**config.mk**
```make
export PLATFORM = asap7
export DESIGN_NAME = period_meas
export DESIGN_NICKNAME = d
export VERILOG_FILES = /design/src/rtl/period_meas_pkg.sv /design/src/rtl/period_meas_edge_sync.sv /design/src/rtl/period_meas.sv
export SDC_FILE = /design/constraint.sdc
export NUM_CORES = 1
export LEC_CHECK = 0
export ABC_AREA = 1
export BUFFER_PORTS_ARGS = -buffer_cell BUFx2_ASAP7_75t_R
export CAP_MARGIN = 10
export CELL_PAD_IN_SITES_DETAIL_PLACEMENT = 1
export CELL_PAD_IN_SITES_GLOBAL_PLACEMENT = 1
export CORE_MARGIN = 0.5
export CORE_UTILIZATION = 53
export CORNER = TC
export CTS_CLUSTER_SIZE = 10
export DETAILED_ROUTE_END_ITERATION = 16
export PLACE_DENSITY_LB_ADDON = 0.3
export SYNTH_ARGS = -nofsm -noshare
export SYNTH_HDL_FRONTEND = slang
export SYNTH_SLANG_ARGS = --single-unit
```
**constraint.sdc**
```tcl
# times in ps, capacitances in fF
create_clock -name clk -period 770 [get_ports clk]
set_input_delay 154 -clock clk [delete_from_list [all_inputs] [get_ports clk]]
set_output_delay 154 -clock clk [all_outputs]
set_load 0.5 [all_outputs]
```
**src/rtl/period_meas_pkg.sv**
```systemverilog
// Shared types, simulation/silicon constant sets and the output saturation
// helper for the pulse period meter.
package period_meas_pkg;

    typedef enum logic {
        STALLED = 1'b0,
        MEASURE = 1'b1
    } state_t;

    localparam logic [23:0] TIMEOUT_FAST = 24'h007271;
    localparam int          SHIFT_FAST   = 7;
    localparam logic [23:0] TIMEOUT_REAL = 24'hE4E1C0;
    localparam int          SHIFT_REAL   = 16;

    // Clamp x to the largest value representable in out_w bits.
    function automatic logic [31:0] sat_out(input logic [31:0] x, input int unsigned out_w);
        logic [31:0] lim;
        if (out_w >= 32'd32) begin
            lim = 32'hFFFF_FFFF;
        end else begin
            lim = (32'd1 << out_w) - 32'd1;
        end
        if (x > lim) begin
            sat_out = lim;
        end else begin
            sat_out = x;
        end
    endfunction

endpackage

```
**src/rtl/period_meas_edge_sync.sv**
```systemverilog
// Brings the asynchronous pulse input into the clk domain and produces a
// registered one-cycle strobe for each rising edge.
module edge_sync
    import period_meas_pkg::*;
#(
    parameter int SYNC_STAGES = 2
) (
    input  logic clk,
    input  logic rst_n,
    input  logic d,
    output logic rise
);

    logic [SYNC_STAGES-1:0] r_sync;
    logic                   r_synced;
    logic                   r_prev;
    logic                   r_rise;

    // Synchroniser chain, a capture flop that isolates it from the detector, prev flop, edge strobe.
    always_ff @(posedge clk or negedge rst_n) begin
        if (!rst_n) begin
            r_sync   <= '0;
            r_synced <= 1'b0;
            r_prev   <= 1'b0;
            r_rise   <= 1'b0;
        end else begin
            r_sync   <= {r_sync[SYNC_STAGES-2:0], d};
            r_synced <= r_sync[SYNC_STAGES-1];
            r_prev   <= r_synced;
            r_rise   <= r_synced & ~r_prev;
        end
    end

    assign rise = r_rise;

endmodule

```
**src/rtl/period_meas.sv**
```systemverilog
// Pulse period meter: counts clk cycles between rising edges of sig_in and
// reports a scaled/saturated raw period, an exponential average and a stall flag.
module period_meas
    import period_meas_pkg::*;
#(
    parameter int               CNT_W       = 24,
    parameter logic [CNT_W-1:0] TIMEOUT     = CNT_W'(TIMEOUT_REAL),
    parameter int               SHIFT       = SHIFT_REAL,
    parameter int               OUT_W       = 8,
    parameter int               AVG_SHIFT   = 2,
    parameter int               SYNC_STAGES = 2
) (
    input  logic             clk,
    input  logic             rst_n,
    input  logic             en,
    input  logic             sig_in,
    output logic [OUT_W-1:0] per_raw,
    output logic [OUT_W-1:0] per_avg,
    output logic             per_vld,
    output logic             stalled,
    output logic [15:0]      edge_cnt
);

    localparam logic [OUT_W-1:0] STALL_VAL = OUT_W'(sat_out(32'(TIMEOUT >> SHIFT), OUT_W));
    localparam logic [CNT_W-1:0] CNT_ONE   = {{(CNT_W-1){1'b0}}, 1'b1};

    state_t             r_state;
    logic [CNT_W-1:0]   r_count;
    logic               r_first;
    logic [OUT_W-1:0]   r_per_raw;
    logic [OUT_W-1:0]   r_per_avg;
    logic               r_per_vld;
    logic               r_stalled;
    logic [15:0]        r_edge_cnt;

    logic               w_rise;
    logic [OUT_W-1:0]   w_sample;
    logic signed [OUT_W:0] w_diff;
    logic signed [OUT_W:0] w_step;
    logic [OUT_W-1:0]   w_avg_next;

    edge_sync #(
        .SYNC_STAGES (SYNC_STAGES)
    ) u_edge_sync (
        .clk   (clk),
        .rst_n (rst_n),
        .d     (sig_in),
        .rise  (w_rise)
    );

    // Averaging error is formed one bit wider so the sign survives the arithmetic shift.
    assign w_sample   = OUT_W'(sat_out(32'(r_count >> SHIFT), OUT_W));
    assign w_diff     = $signed({1'b0, w_sample}) - $signed({1'b0, r_per_avg});
    assign w_step     = w_diff >>> AVG_SHIFT;
    assign w_avg_next = r_per_avg + OUT_W'(w_step);

    // Measurement FSM, interval counter and registered outputs.
    always_ff @(posedge clk or negedge rst_n) begin
        if (!rst_n) begin
            r_state    <= STALLED;
            r_count    <= '0;
            r_first    <= 1'b0;
            r_per_raw  <= STALL_VAL;
            r_per_avg  <= STALL_VAL;
            r_per_vld  <= 1'b0;
            r_stalled  <= 1'b1;
            r_edge_cnt <= 16'd0;
        end else begin
            r_per_vld <= 1'b0;
            if (en && w_rise) begin
                r_edge_cnt <= r_edge_cnt + 16'd1;
            end
            if (!en) begin
                r_state   <= STALLED;
                r_count   <= '0;
                r_stalled <= 1'b1;
            end else begin
                case (r_state)
                    STALLED: begin
                        r_count   <= '0;
                        r_stalled <= 1'b1;
                        // Previous edge time is unknown, so this edge only arms the counter.
                        if (w_rise) begin
                            r_state   <= MEASURE;
                            r_count   <= CNT_ONE;
                            r_first   <= 1'b1;
                            r_stalled <= 1'b0;
                        end
                    end
                    MEASURE: begin
                        r_stalled <= 1'b0;
                        if (w_rise) begin
                            r_per_raw <= w_sample;
                            r_per_vld <= 1'b1;
                            r_count   <= CNT_ONE;
                            if (r_first) begin
                                r_per_avg <= w_sample;
                                r_first   <= 1'b0;
                            end else begin
                                r_per_avg <= w_avg_next;
                            end
                        end else if (r_count == TIMEOUT) begin
                            r_state   <= STALLED;
                            r_per_raw <= STALL_VAL;
                            r_per_avg <= STALL_VAL;
                            r_per_vld <= 1'b1;
                            r_count   <= '0;
                            r_stalled <= 1'b1;
                        end else begin
                            r_count <= r_count + CNT_ONE;
                        end
                    end
                    default: begin
                        r_state   <= STALLED;
                        r_count   <= '0;
                        r_stalled <= 1'b1;
                    end
                endcase
            end
        end
    end

    assign per_raw  = r_per_raw;
    assign per_avg  = r_per_avg;
    assign per_vld  = r_per_vld;
    assign stalled  = r_stalled;
    assign edge_cnt = r_edge_cnt;

endmodule
```
==> results.yml, run 1 <==
status:
  status: "complete, no violations"
power_and_ir_drop:
  ir_worst_vdd_v: 0.00221
  power_density_nw_per_um2: 4920
  report.power.total_uw: 358
  p_leak_uw: 0.0494
drt:
  firstDrtPassIters: 3
  viasPerCell: 6.43
  drcViolationCount: 0
  initialDrtViolationCount: 56
  routed_wl_um: 1230
  vias: 4247
  avgRoutedWirePerCell_um: 1.86
  ant_nets: 0
critical_path:
  cpMaxStageDelayCell: "DFFASRHQNx1"
  endpoint_kind: "flop"
  slowest_delay_ps: 96
  arrival_ps: 500
  start_kind: "flop"
  path_class: "reg2reg"
  cp_cell_sequence: "INVx2, NOR2x1, AOI21x1, XOR2x2, AND2x2, FAx1, INVx1, FAx1, INVx1, NAND3x1, NOR2x1, NOR3x1, OAI21x1, AOI21x1"
  required_ps: 814
  critical_path.max_fanout: 8
place:
  hpwl_um: 994
  place_area_um2: 70.8
  port_buffers: 37
  gp_congestion: 0.554
cells_and_area:
  layout_commonest_cell: "INVx1"
  antenna_cells: 0
  drive_gt1_share_pct: 25.7
  final_cell_mix: "INVx1, DFFASRHQNx1, TIEHIx1, NOR2x1, NAND2x1"
  finalInstanceArea_um2: 72.6
  area_growth_syn_to_layout_pct: 12.9
  nets: 581
timing:
  skew_ps: 3.88
  hold_viol: 0
  drv_slew: 0
  period_share_pct: 59.3
  fin_setup_tns_ps: 0
  period_needed_ps: 457
  relSlewSlack_pct: 46.6
  worst_slew_pin_slew_ps: 171
  max_freq_mhz: 2190
  finalSetupViolations: 0
  rsz0062_at_grt: "no"
run:
  max_cap_viol_count: 0
global_routing:
  grt_pass1_vias: 4291
  grt_first_pass_wirelength_um: 2060
  grt_max_degree: 34
  grt.total_usage_pct: 10.9
  grt_overflow_total: 0
clocking:
  cts_post_setup_buffers_inserted: 0
  clock_latency_ps: 62
  h-tree-depth: 3
  root_buffer: "BUFx4"
  cts.sinks: 65
  cts_max_path_buffers: 2
  cts_resized: 0
  clk_pin_slew_ps: 21
  cts_tree: "built"
  cts_buffers: 9
  holdBufCountCts: 0
logic_synthesis:
  synth_warnings: 1
  synth_comb_area_leader: "simple AND/OR/NAND/NOR gates"
  synth_xor_area_share_pct: 8.97
  ys_seq_area_share_pct: 38.3
  ys_seq_elements: 65
  synth_fa_ha_area_share_pct: 0.838
  synth_compound_area_share_pct: 15.9
  syn_inst: 478
  syn_area_per_cell_um2: 0.135
  synthSimpleGateAreaFrac_pct: 27.3
  ys_types: 35
  ys.flop_type: "DFFASRHQNx1"
  ys_async_sr_fraction_pct: 100
  synth.cell_area_um2: 64.4
floorplan:
  row_count: 40
  num_io_pins: 38
  start_util_pct: 54.4
  die_y_um: 12.0
  die_w_um: 12.0
  die_area_um2: 144
  coreArea_um2: 118
min_path:
  hp-class: "reg2reg"
[cells in the mapped netlist (all sizes together), types with 5 or more instances]
cell	count	area share, %
OR4	6	0.95
NOR2	67	10
NAND2	60	9.1
INV	87	6.4
AO21	12	1.6
OA21	13	2.1
OR3	10	1.4
AND2	6	0.82
DFFASRHQN	65	38
AOI21	30	5.4
BUF	16	2.3
XNOR2	5	1.2
AND3	19	2.6
OAI21	24	4.3
XOR2	31	7.7
[sequential cells by signal (all words and copies together) (netlist names)]
name / cells
per_avg: 8
stalled: 1
u_edge_sync.r_sync: 2
r_count: 24
u_edge_sync.r_prev: 1
edge_cnt: 16
r_state: 1
r_first: 1
per_raw: 8
per_vld: 1
u_edge_sync.r_synced: 1
u_edge_sync.rise: 1
[final timing paths]
kind	from	endpoint	slack, ps	cells after the start
min in group asynchronous	rst_n	edge_cnt[4]	113	1
hold reg to reg	u_edge_sync.r_sync[1]	u_edge_sync.r_synced	46	1
setup reg to reg	r_count[17]	per_avg[7]	313	14
hold / removal	u_edge_sync.r_sync[1]	u_edge_sync.r_synced	46	1
max in group asynchronous	rst_n	per_avg[2]	501	2
setup / recovery	r_count[17]	per_avg[7]	313	14
[power breakdown]
| part | switching (µW) | internal (µW) | total, µW | leakage (µW) |
|---|---|---|---|---|
| Sequential | 19.3 | 90.0 | 109 | 0.0105 |
| Combinational | 97.3 | 74.9 | 172 | 0.0366 |
| Clock | 33.8 | 42.3 | 76.1 | 0.00231 |
| Total | 150 | 207 | 358 | 0.0494 |
[critical path, delay by kind of cell, from the launching register on]
| family | cells | cell delay [ps] |
|---|---|---|
| xor gates and xnor gates | 1 | 34 |
| DFF | 1 | 96 |
| buffers and inverters | 3 | 86 |
| and+or+nand+nor | 5 | 101 |
| AOI/OAI and AO/OA | 3 | 55 |
| adders and majority gates | 2 | 64 |
[cells by family after synthesis]
group / Yosys count
adder cells (fa/ha/maj): 3
flip-flops: 65
buffers and inverters: 103
AO/OA/AOI/OAI: 90
other: 1
XOR/XNOR: 36
AND/OR/NAND/NOR: 180
[routing by layer]
layer / global-route usage, % / routed length [µm] / vias to the layer above
M1: - / - / 1625
M2: 23.1 / 430 / 2402
M3: 24.7 / 695 / 177
M4: 2.04 / 67 / 43
M5: 3.06 / 31 / 0
M6: 0 / 0 / 0
M7: 0 / 0 / -
[cell type report]
type                            instances  area [µm²]
Inverter                               87        4.10
Tie cell                               65        2.84
Clock inverter                          1      0.0729
Tap cell                               80        2.33
Timing Repair Buffer                   38        2.78
Clock buffer                           15        1.79
Multi-Input combinational cell        309        34.1
Fill cell                             890        45.8
Sequential cell                        65        24.6
[metrics by stage]
stage | util [%] | setup WS [ps] | instances | hold slack [ps]
2_1_floorplan | - | 333 | 542 | 46.6
3_3_place_gp | 59.8 | 293 | 644 | 47.2
3_5_place_dp | 59.8 | 281 | 644 | 49.3
4_1_cts | 61.4 | 310 | 660 | 46.4
5_1_grt | 61.4 | 293 | 660 | 46.3
6_report | 61.4 | 313 | 660 | 46.3
Power figures use the tool's default switching activity.
==> run 2, diff against run 1 <==
--- a/config.mk
+++ b/config.mk
@@ -11,7 +11,7 @@
 export CELL_PAD_IN_SITES_DETAIL_PLACEMENT = 1
 export CELL_PAD_IN_SITES_GLOBAL_PLACEMENT = 1
 export CORE_MARGIN = 0.5
-export CORE_UTILIZATION = 53
+export CORE_UTILIZATION = 44
 export CORNER = TC
 export CTS_CLUSTER_SIZE = 10
 export DETAILED_ROUTE_END_ITERATION = 16
==> constraint.sdc (replaced) <==
# times in ps, capacitances in fF
create_clock -name clk -period 380 [get_ports clk]
set_input_delay 76 -clock clk [delete_from_list [all_inputs] [get_ports clk]]
set_output_delay 76 -clock clk [all_outputs]
set_load 0.5 [all_outputs]
==> run 2 against run 1 <==
Compared with the run above: the flow now finishes with violations (negative setup slack); sequential cell count did not move; clock skew up 0.20 ps; utilization fell by 5.4 points; final area increased by 10%; clock-buffer cell count decreased by 2; worst setup slack lost 320 ps; via count grew 7.1%; hold slack worse by 34 ps; highest routed layer unchanged.
==> results.yml, run 2 (same netlist as run 1, synthesis figures left out) <==
floorplan:
  die_w_um: 13.1
  die_y_um: 13.1
  coreArea_um2: 143
  die_area_um2: 171
  start_util_pct: 45.0
  num_io_pins: 38
  row_count: 44
global_routing:
  grt_first_pass_wirelength_um: 2140
  grt_max_degree: 32
  grt_pass1_vias: 4567
  grt.total_usage_pct: 10.1
  grt_overflow_total: 0
clocking:
  clk_pin_slew_ps: 22
  root_buffer: "BUFx4"
  cts_buffers: 9
  clock_latency_ps: 63
  holdBufCountCts: 0
  h-tree-depth: 3
  cts_tree: "built"
  cts.sinks: 65
  cts_max_path_buffers: 2
power_and_ir_drop:
  power_density_nw_per_um2: 9750
  report.power.total_uw: 781
  p_leak_uw: 0.0628
  ir_worst_vdd_v: 0.00226
critical_path:
  endpoint_kind: "flop"
  arrival_ps: 430
  required_ps: 425
  critical_path.max_fanout: 3
  start_kind: "flop"
  path_class: "reg2reg"
drt:
  m4_wirelength_um: 55
  avgRoutedWirePerCell_um: 1.75
  routedLengthm2_um: 471
  firstDrtPassIters: 4
  viasPerCell: 6.12
  wl_m3_um: 737
  drcViolationCount: 0
  initialDrtViolationCount: 67
  ant_nets: 0
  routed_wl_um: 1300
  vias: 4548
timing:
  max_freq_mhz: 2590
  finalSetupViolations: 3
  worst_slack_ps: -5.44
  worst_slew_pin_slew_ps: 166
  rsz0062_at_grt: "yes"
  period_needed_ps: 385
  period_share_pct: 101
  drv_slew: 0
  skew_ps: 4.08
  hold_viol: 0
  relSlewSlack_pct: 48.1
place:
  gp_congestion: 0.560
  hpwl_um: 1070
  port_buffers: 37
  dp.cells: 712
cells_and_area:
  seq_area_um2: 24.6
  area_growth_syn_to_layout_pct: 24.4
  layout_commonest_cell: "BUFx3"
  regMostFlops: "r_count"
  finalNonFillerCells: 743
  multi_input_area_um2: 34.4
  antenna_cells: 0
  nets: 656
  drive_gt1_share_pct: 35.4
  largest_reg_flops: 24
  final_cell_mix: "BUFx3, INVx1, DFFASRHQNx1, TIEHIx1, NOR2x1"
  fill_cells: 1057
status:
  violations: "negative setup slack"
  status: "finished, violations left"
run:
  max_cap_viol_count: 0
min_path:
  hp-class: "in2reg"
[run 2: cell count changes in the layout (fill, tap and decap cells not counted), moves of 2 or more]
cell and delta:
BUFx3 +71, BUFx6f +4, INVx1 -3, AND3x1 -2, INVx2 +2, INVx4 +2
NOR2x1 -2, NOR2x2 +2
[run 2: area by class of cell]
type | instances | share of cell area (%)
Timing Repair Buffer | 113 | 12.0
Inverter | 87 | 5.21
Clock inverter | 3 | 0.328
Multi-Input combinational cell | 309 | 43.0
Tap cell | 88 | 3.21
Tie cell | 65 | 3.55
Sequential cell | 65 | 30.8
Clock buffer | 13 | 1.93
[run 2: worst paths after layout]
kind,start,to,slack [ps],depth (start not counted)
hold / removal,sig_in,u_edge_sync.r_sync[0],12,1
min in group asynchronous,rst_n,edge_cnt[6],34,1
max in group asynchronous,rst_n,r_count[18],246,2
setup / recovery,r_count[17],per_avg[7],-5,14
setup reg to reg,r_count[17],per_avg[7],-5,14
hold reg to reg,u_edge_sync.r_sync[1],u_edge_sync.r_synced,47,1
[run 2: layer usage]
| layer | vias up | track usage (%) | part of all wire [%] |
|---|---|---|---|
| M7 | - | 0 | 0 |
| M3 | 166 | 23.0 | 57 |
| M2 | 2562 | 21.1 | 36 |
| M6 | 0 | 0 | 0 |
| M5 | 0 | 3.06 | 2.8 |
| M4 | 46 | 1.65 | 4.2 |
| M1 | 1774 | - | - |
[run 2: timing repair]
item | 4_1_cts | 5_1_grt
pin swaps | 9 | 7
endpoints found under the setup margin | 3 | 14
cloned | 0 | 0
setup buffers | 8 | 7
gates resized for setup | 3 | 7
[run 2: worst max-delay path: stages (launching register included)]
cell and delay (ps):
DFFASRHQNx1 75, BUFx3 33, NOR2x1 13, OAI21x1 11
AOI21x1 18, XOR2x2 32, FAx1 21, INVx1 21
FAx1 30, INVx1 22, NAND3x1 27, NOR2x1 20
NOR3x1 16, OAI21x1 13, AOI21x1 14
[run 2: through the flow]
step / utilization (%) / setup slack (ps) / hold slack [ps] / TNS (ps) / instance area [µm²]
finish: 56.0 / -5.44 / 12.4 / -10.8 / 80.0
global route: 56.0 / -19.4 / 6.77 / -67.9 / 80.0
CTS: 55.4 / -6.94 / 10.9 / -14.5 / 79.2
detailed placement: 53.4 / -13.8 / 47.8 / -44.9 / 76.5
global placement: 53.4 / -0.184 / 47.0 / -0.184 / 76.5
floorplan: - / -8.41 / 46.6 / -15.1 / 67.3
[run 2: report_power, final]
part           leakage (µW)  switching, µW  internal [µW]
combinational        0.0501            221            197
clock               0.00223           74.3           77.3
sequential           0.0105           29.6            182
total                0.0628            325            456
==> run 3, diff against run 2 <==
--- a/config.mk
+++ b/config.mk
@@ -5,7 +5,6 @@
 export SDC_FILE = /design/constraint.sdc
 export NUM_CORES = 1
 export LEC_CHECK = 0
-export ABC_AREA = 1
 export BUFFER_PORTS_ARGS = -buffer_cell BUFx2_ASAP7_75t_R
 export CAP_MARGIN = 10
 export CELL_PAD_IN_SITES_DETAIL_PLACEMENT = 1
@@ -18,4 +17,7 @@
 export PLACE_DENSITY_LB_ADDON = 0.3
 export SYNTH_ARGS = -nofsm -noshare
 export SYNTH_HDL_FRONTEND = slang
+export SYNTH_HIERARCHICAL = 1
+export SYNTH_MINIMUM_KEEP_SIZE = 0
 export SYNTH_SLANG_ARGS = --single-unit
+export TNS_END_PERCENT = 5
==> run 3 against run 2 <==
Compared with the run above: the flow still finishes with violations (negative setup slack); global-route usage decreased by 0.69 points; power decreased by 24%; clock power decreased by 13%; largest power group unchanged.
==> results.yml, run 3 <==
logic_synthesis:
  synth_top_cells_by_count: "DFFASRHQNx1, INVx1, NAND2x1, AND3x1, XNOR2x2"
  synth_compound_area_share_pct: 15.1
  synth.cell_area_um2: 54.0
  ys_seq_area_share_pct: 45.6
  syn_inst: 366
  synth_comb_area_leader: "simple AND/OR/NAND/NOR gates"
  synth_fa_ha_area_share_pct: 1.97
  ys.flop_type: "DFFASRHQNx1"
  synth_top_area_share_pct: 45.6
  synthMostInstantiatedCell: "DFFASRHQNx1"
  synth_warnings: 33
  synthSimpleGateAreaFrac_pct: 22.2
  ys_top_cells_by_area: "DFFASRHQNx1, XNOR2x2, NAND2x1, INVx1, AND3x1"
  synth_area_leader_cell: "DFFASRHQNx1"
  syn_area_per_cell_um2: 0.148
  synth_xor_area_share_pct: 8.93
  ys_seq_elements: 65
  ys_async_sr_fraction_pct: 100
  ys_types: 38
critical_path:
  start_kind: "flop"
  arrival_ps: 483
  critPathBufInv: 0
  cp_cell_sequence: "OR5x1, OR4x1, OR5x1, OR3x1, OR4x1, OR3x1, OR3x1, OR3x1, XNOR2x1, AND2x2"
  cpLargestDelayFamily: "simple AND/OR/NAND/NOR gates"
  critical_path.max_fanout: 3
  slowest_delay_ps: 63
  endpoint_kind: "flop"
  path_class: "reg2reg"
  cpMaxStageDelayCell: "DFFASRHQNx1"
  required_ps: 425
  path_common_cell: "OR3x1"
cells_and_area:
  nets: 550
  layout_commonest_cell: "BUFx3"
  final_cell_mix: "BUFx3, DFFASRHQNx1, TIEHIx1, INVx1, BUFx2"
  drive_gt1_share_pct: 40.4
  largest_reg_flops: 24
  area_growth_syn_to_layout_pct: 29.3
  regMostFlops: "r_count"
  antenna_cells: 0
global_routing:
  grt_first_pass_wirelength_um: 1780
  top_usage_layer: "M2"
  grt_max_degree: 31
  m2_usage_pct: 21.3
  grt_overflow_total: 0
  grt.total_usage_pct: 9.45
  grt_pass1_vias: 3827
  grtUsagem4_pct: 2.06
  grt_use_m3_pct: 20.3
timing:
  rsz0062_at_grt: "yes"
  skew_ps: 4.52
  period_needed_ps: 438
  worst_slew_pin_slew_ps: 173
  max_freq_mhz: 2280
  period_share_pct: 115
  worst_slack_ps: -57.9
  drv_slew: 0
  hold_viol: 0
  fin_setup_tns_ps: -460
  finalSetupViolations: 33
  relSlewSlack_pct: 45.9
floorplan:
  die_area_um2: 146
  start_util_pct: 45.4
  die_w_um: 12.1
  row_count: 40
  coreArea_um2: 119
  die_y_um: 12.1
  num_io_pins: 38
drt:
  initialDrtViolationCount: 90
  m4_wirelength_um: 70
  avgRoutedWirePerCell_um: 1.78
  firstDrtPassIters: 2
  ant_nets: 0
  viasPerCell: 6.25
  wl_m3_um: 601
  routed_wl_um: 1120
  drcViolationCount: 0
  routedLengthm2_um: 417
  vias: 3929
clocking:
  cts_tree: "built"
  clock_latency_ps: 62
  clk_pin_slew_ps: 23
  cts_buffers: 9
  root_buffer: "BUFx4"
  cts.sinks: 65
  h-tree-depth: 3
  holdBufCountCts: 0
  cts_max_path_buffers: 2
status:
  status: "finished, violations left"
  violations: "negative setup slack"
place:
  hpwl_um: 880
  gp_congestion: 0.549
  port_buffers: 37
power_and_ir_drop:
  p_leak_uw: 0.0588
  report.power.total_uw: 591
  power_density_nw_per_um2: 8450
  ir_worst_vdd_v: 0.00407
min_path:
  hp-class: "in2reg"
run:
  max_cap_viol_count: 0
==> run 3: logic make-up (layout without fill, tap and decap cells) <==
kind of cell	Yosys count	in the layout
fa+ha+maj	7	7
compound gates	67	67
buf+inv	65	185
flops	65	65
xor+xnor	30	30
other cells	2	65
simple gates	130	130
==> run 3: metal layers <==
layer / share of wire (%) / up-vias
M1: - / 1506
M2: 37 / 2199
M3: 54 / 178
M4: 6.3 / 46
M5: 2.6 / 0
M6: 0 / 0
M7: 0 / -
==> run 3: worst paths after layout <==
path	endpoint	slack (ps)	start	depth (start not counted)
max	r_count[23]	-58	r_count[4]	10
min	u_edge_sync/r_sync[0]	12	sig_in	1
max reg2reg	r_count[23]	-58	r_count[4]	10
min reg2reg	u_edge_sync/r_synced	47	u_edge_sync/r_sync[1]	1
max in group asynchronous	r_count[1]	249	rst_n	2
min in group asynchronous	per_raw[3]	37	rst_n	1
==> run 3: report_power, final <==
part | leakage [µW] | internal, µW | switching (µW)
logic | 0.0468 | 153 | 119
clock network | 0.00176 | 53.0 | 79.2
registers | 0.0103 | 167 | 19.1
==> run 3: final cells by class <==
class | instances | area [µm²]
Clock inverter | 6 | 0.525
Tap cell | 80 | 2.33
Inverter | 52 | 2.33
Timing Repair Buffer | 117 | 9.99
Fill cell | 871 | 49.1
Sequential cell | 65 | 24.6
Clock buffer | 10 | 0.991
Tie cell | 65 | 2.84
Multi-Input combinational cell | 234 | 26.2
==> run 3: through the flow <==
step | hold WS [ps] | utilization (%) | worst slack, ps | instance area, µm² | cells
CTS | 11.0 | 58.2 | -57.1 | 69.3 | 623
finish | 12.1 | 58.8 | -57.9 | 69.9 | 629
detailed placement | 47.9 | 56.7 | -72.7 | 67.4 | 605
global placement | 47.3 | 56.7 | -63.9 | 67.4 | 605
floorplan | 46.6 | - | -119 | 56.8 | 429
global route | 7.31 | 58.8 | -67.6 | 69.9 | 629
==> run 3: timing repair <==
action,4_1_cts,5_1_grt
resized for setup,4,2
pin swaps,25,10
setup buffers,2,6
gates cloned,0,0
setup endpoints to repair,39,42
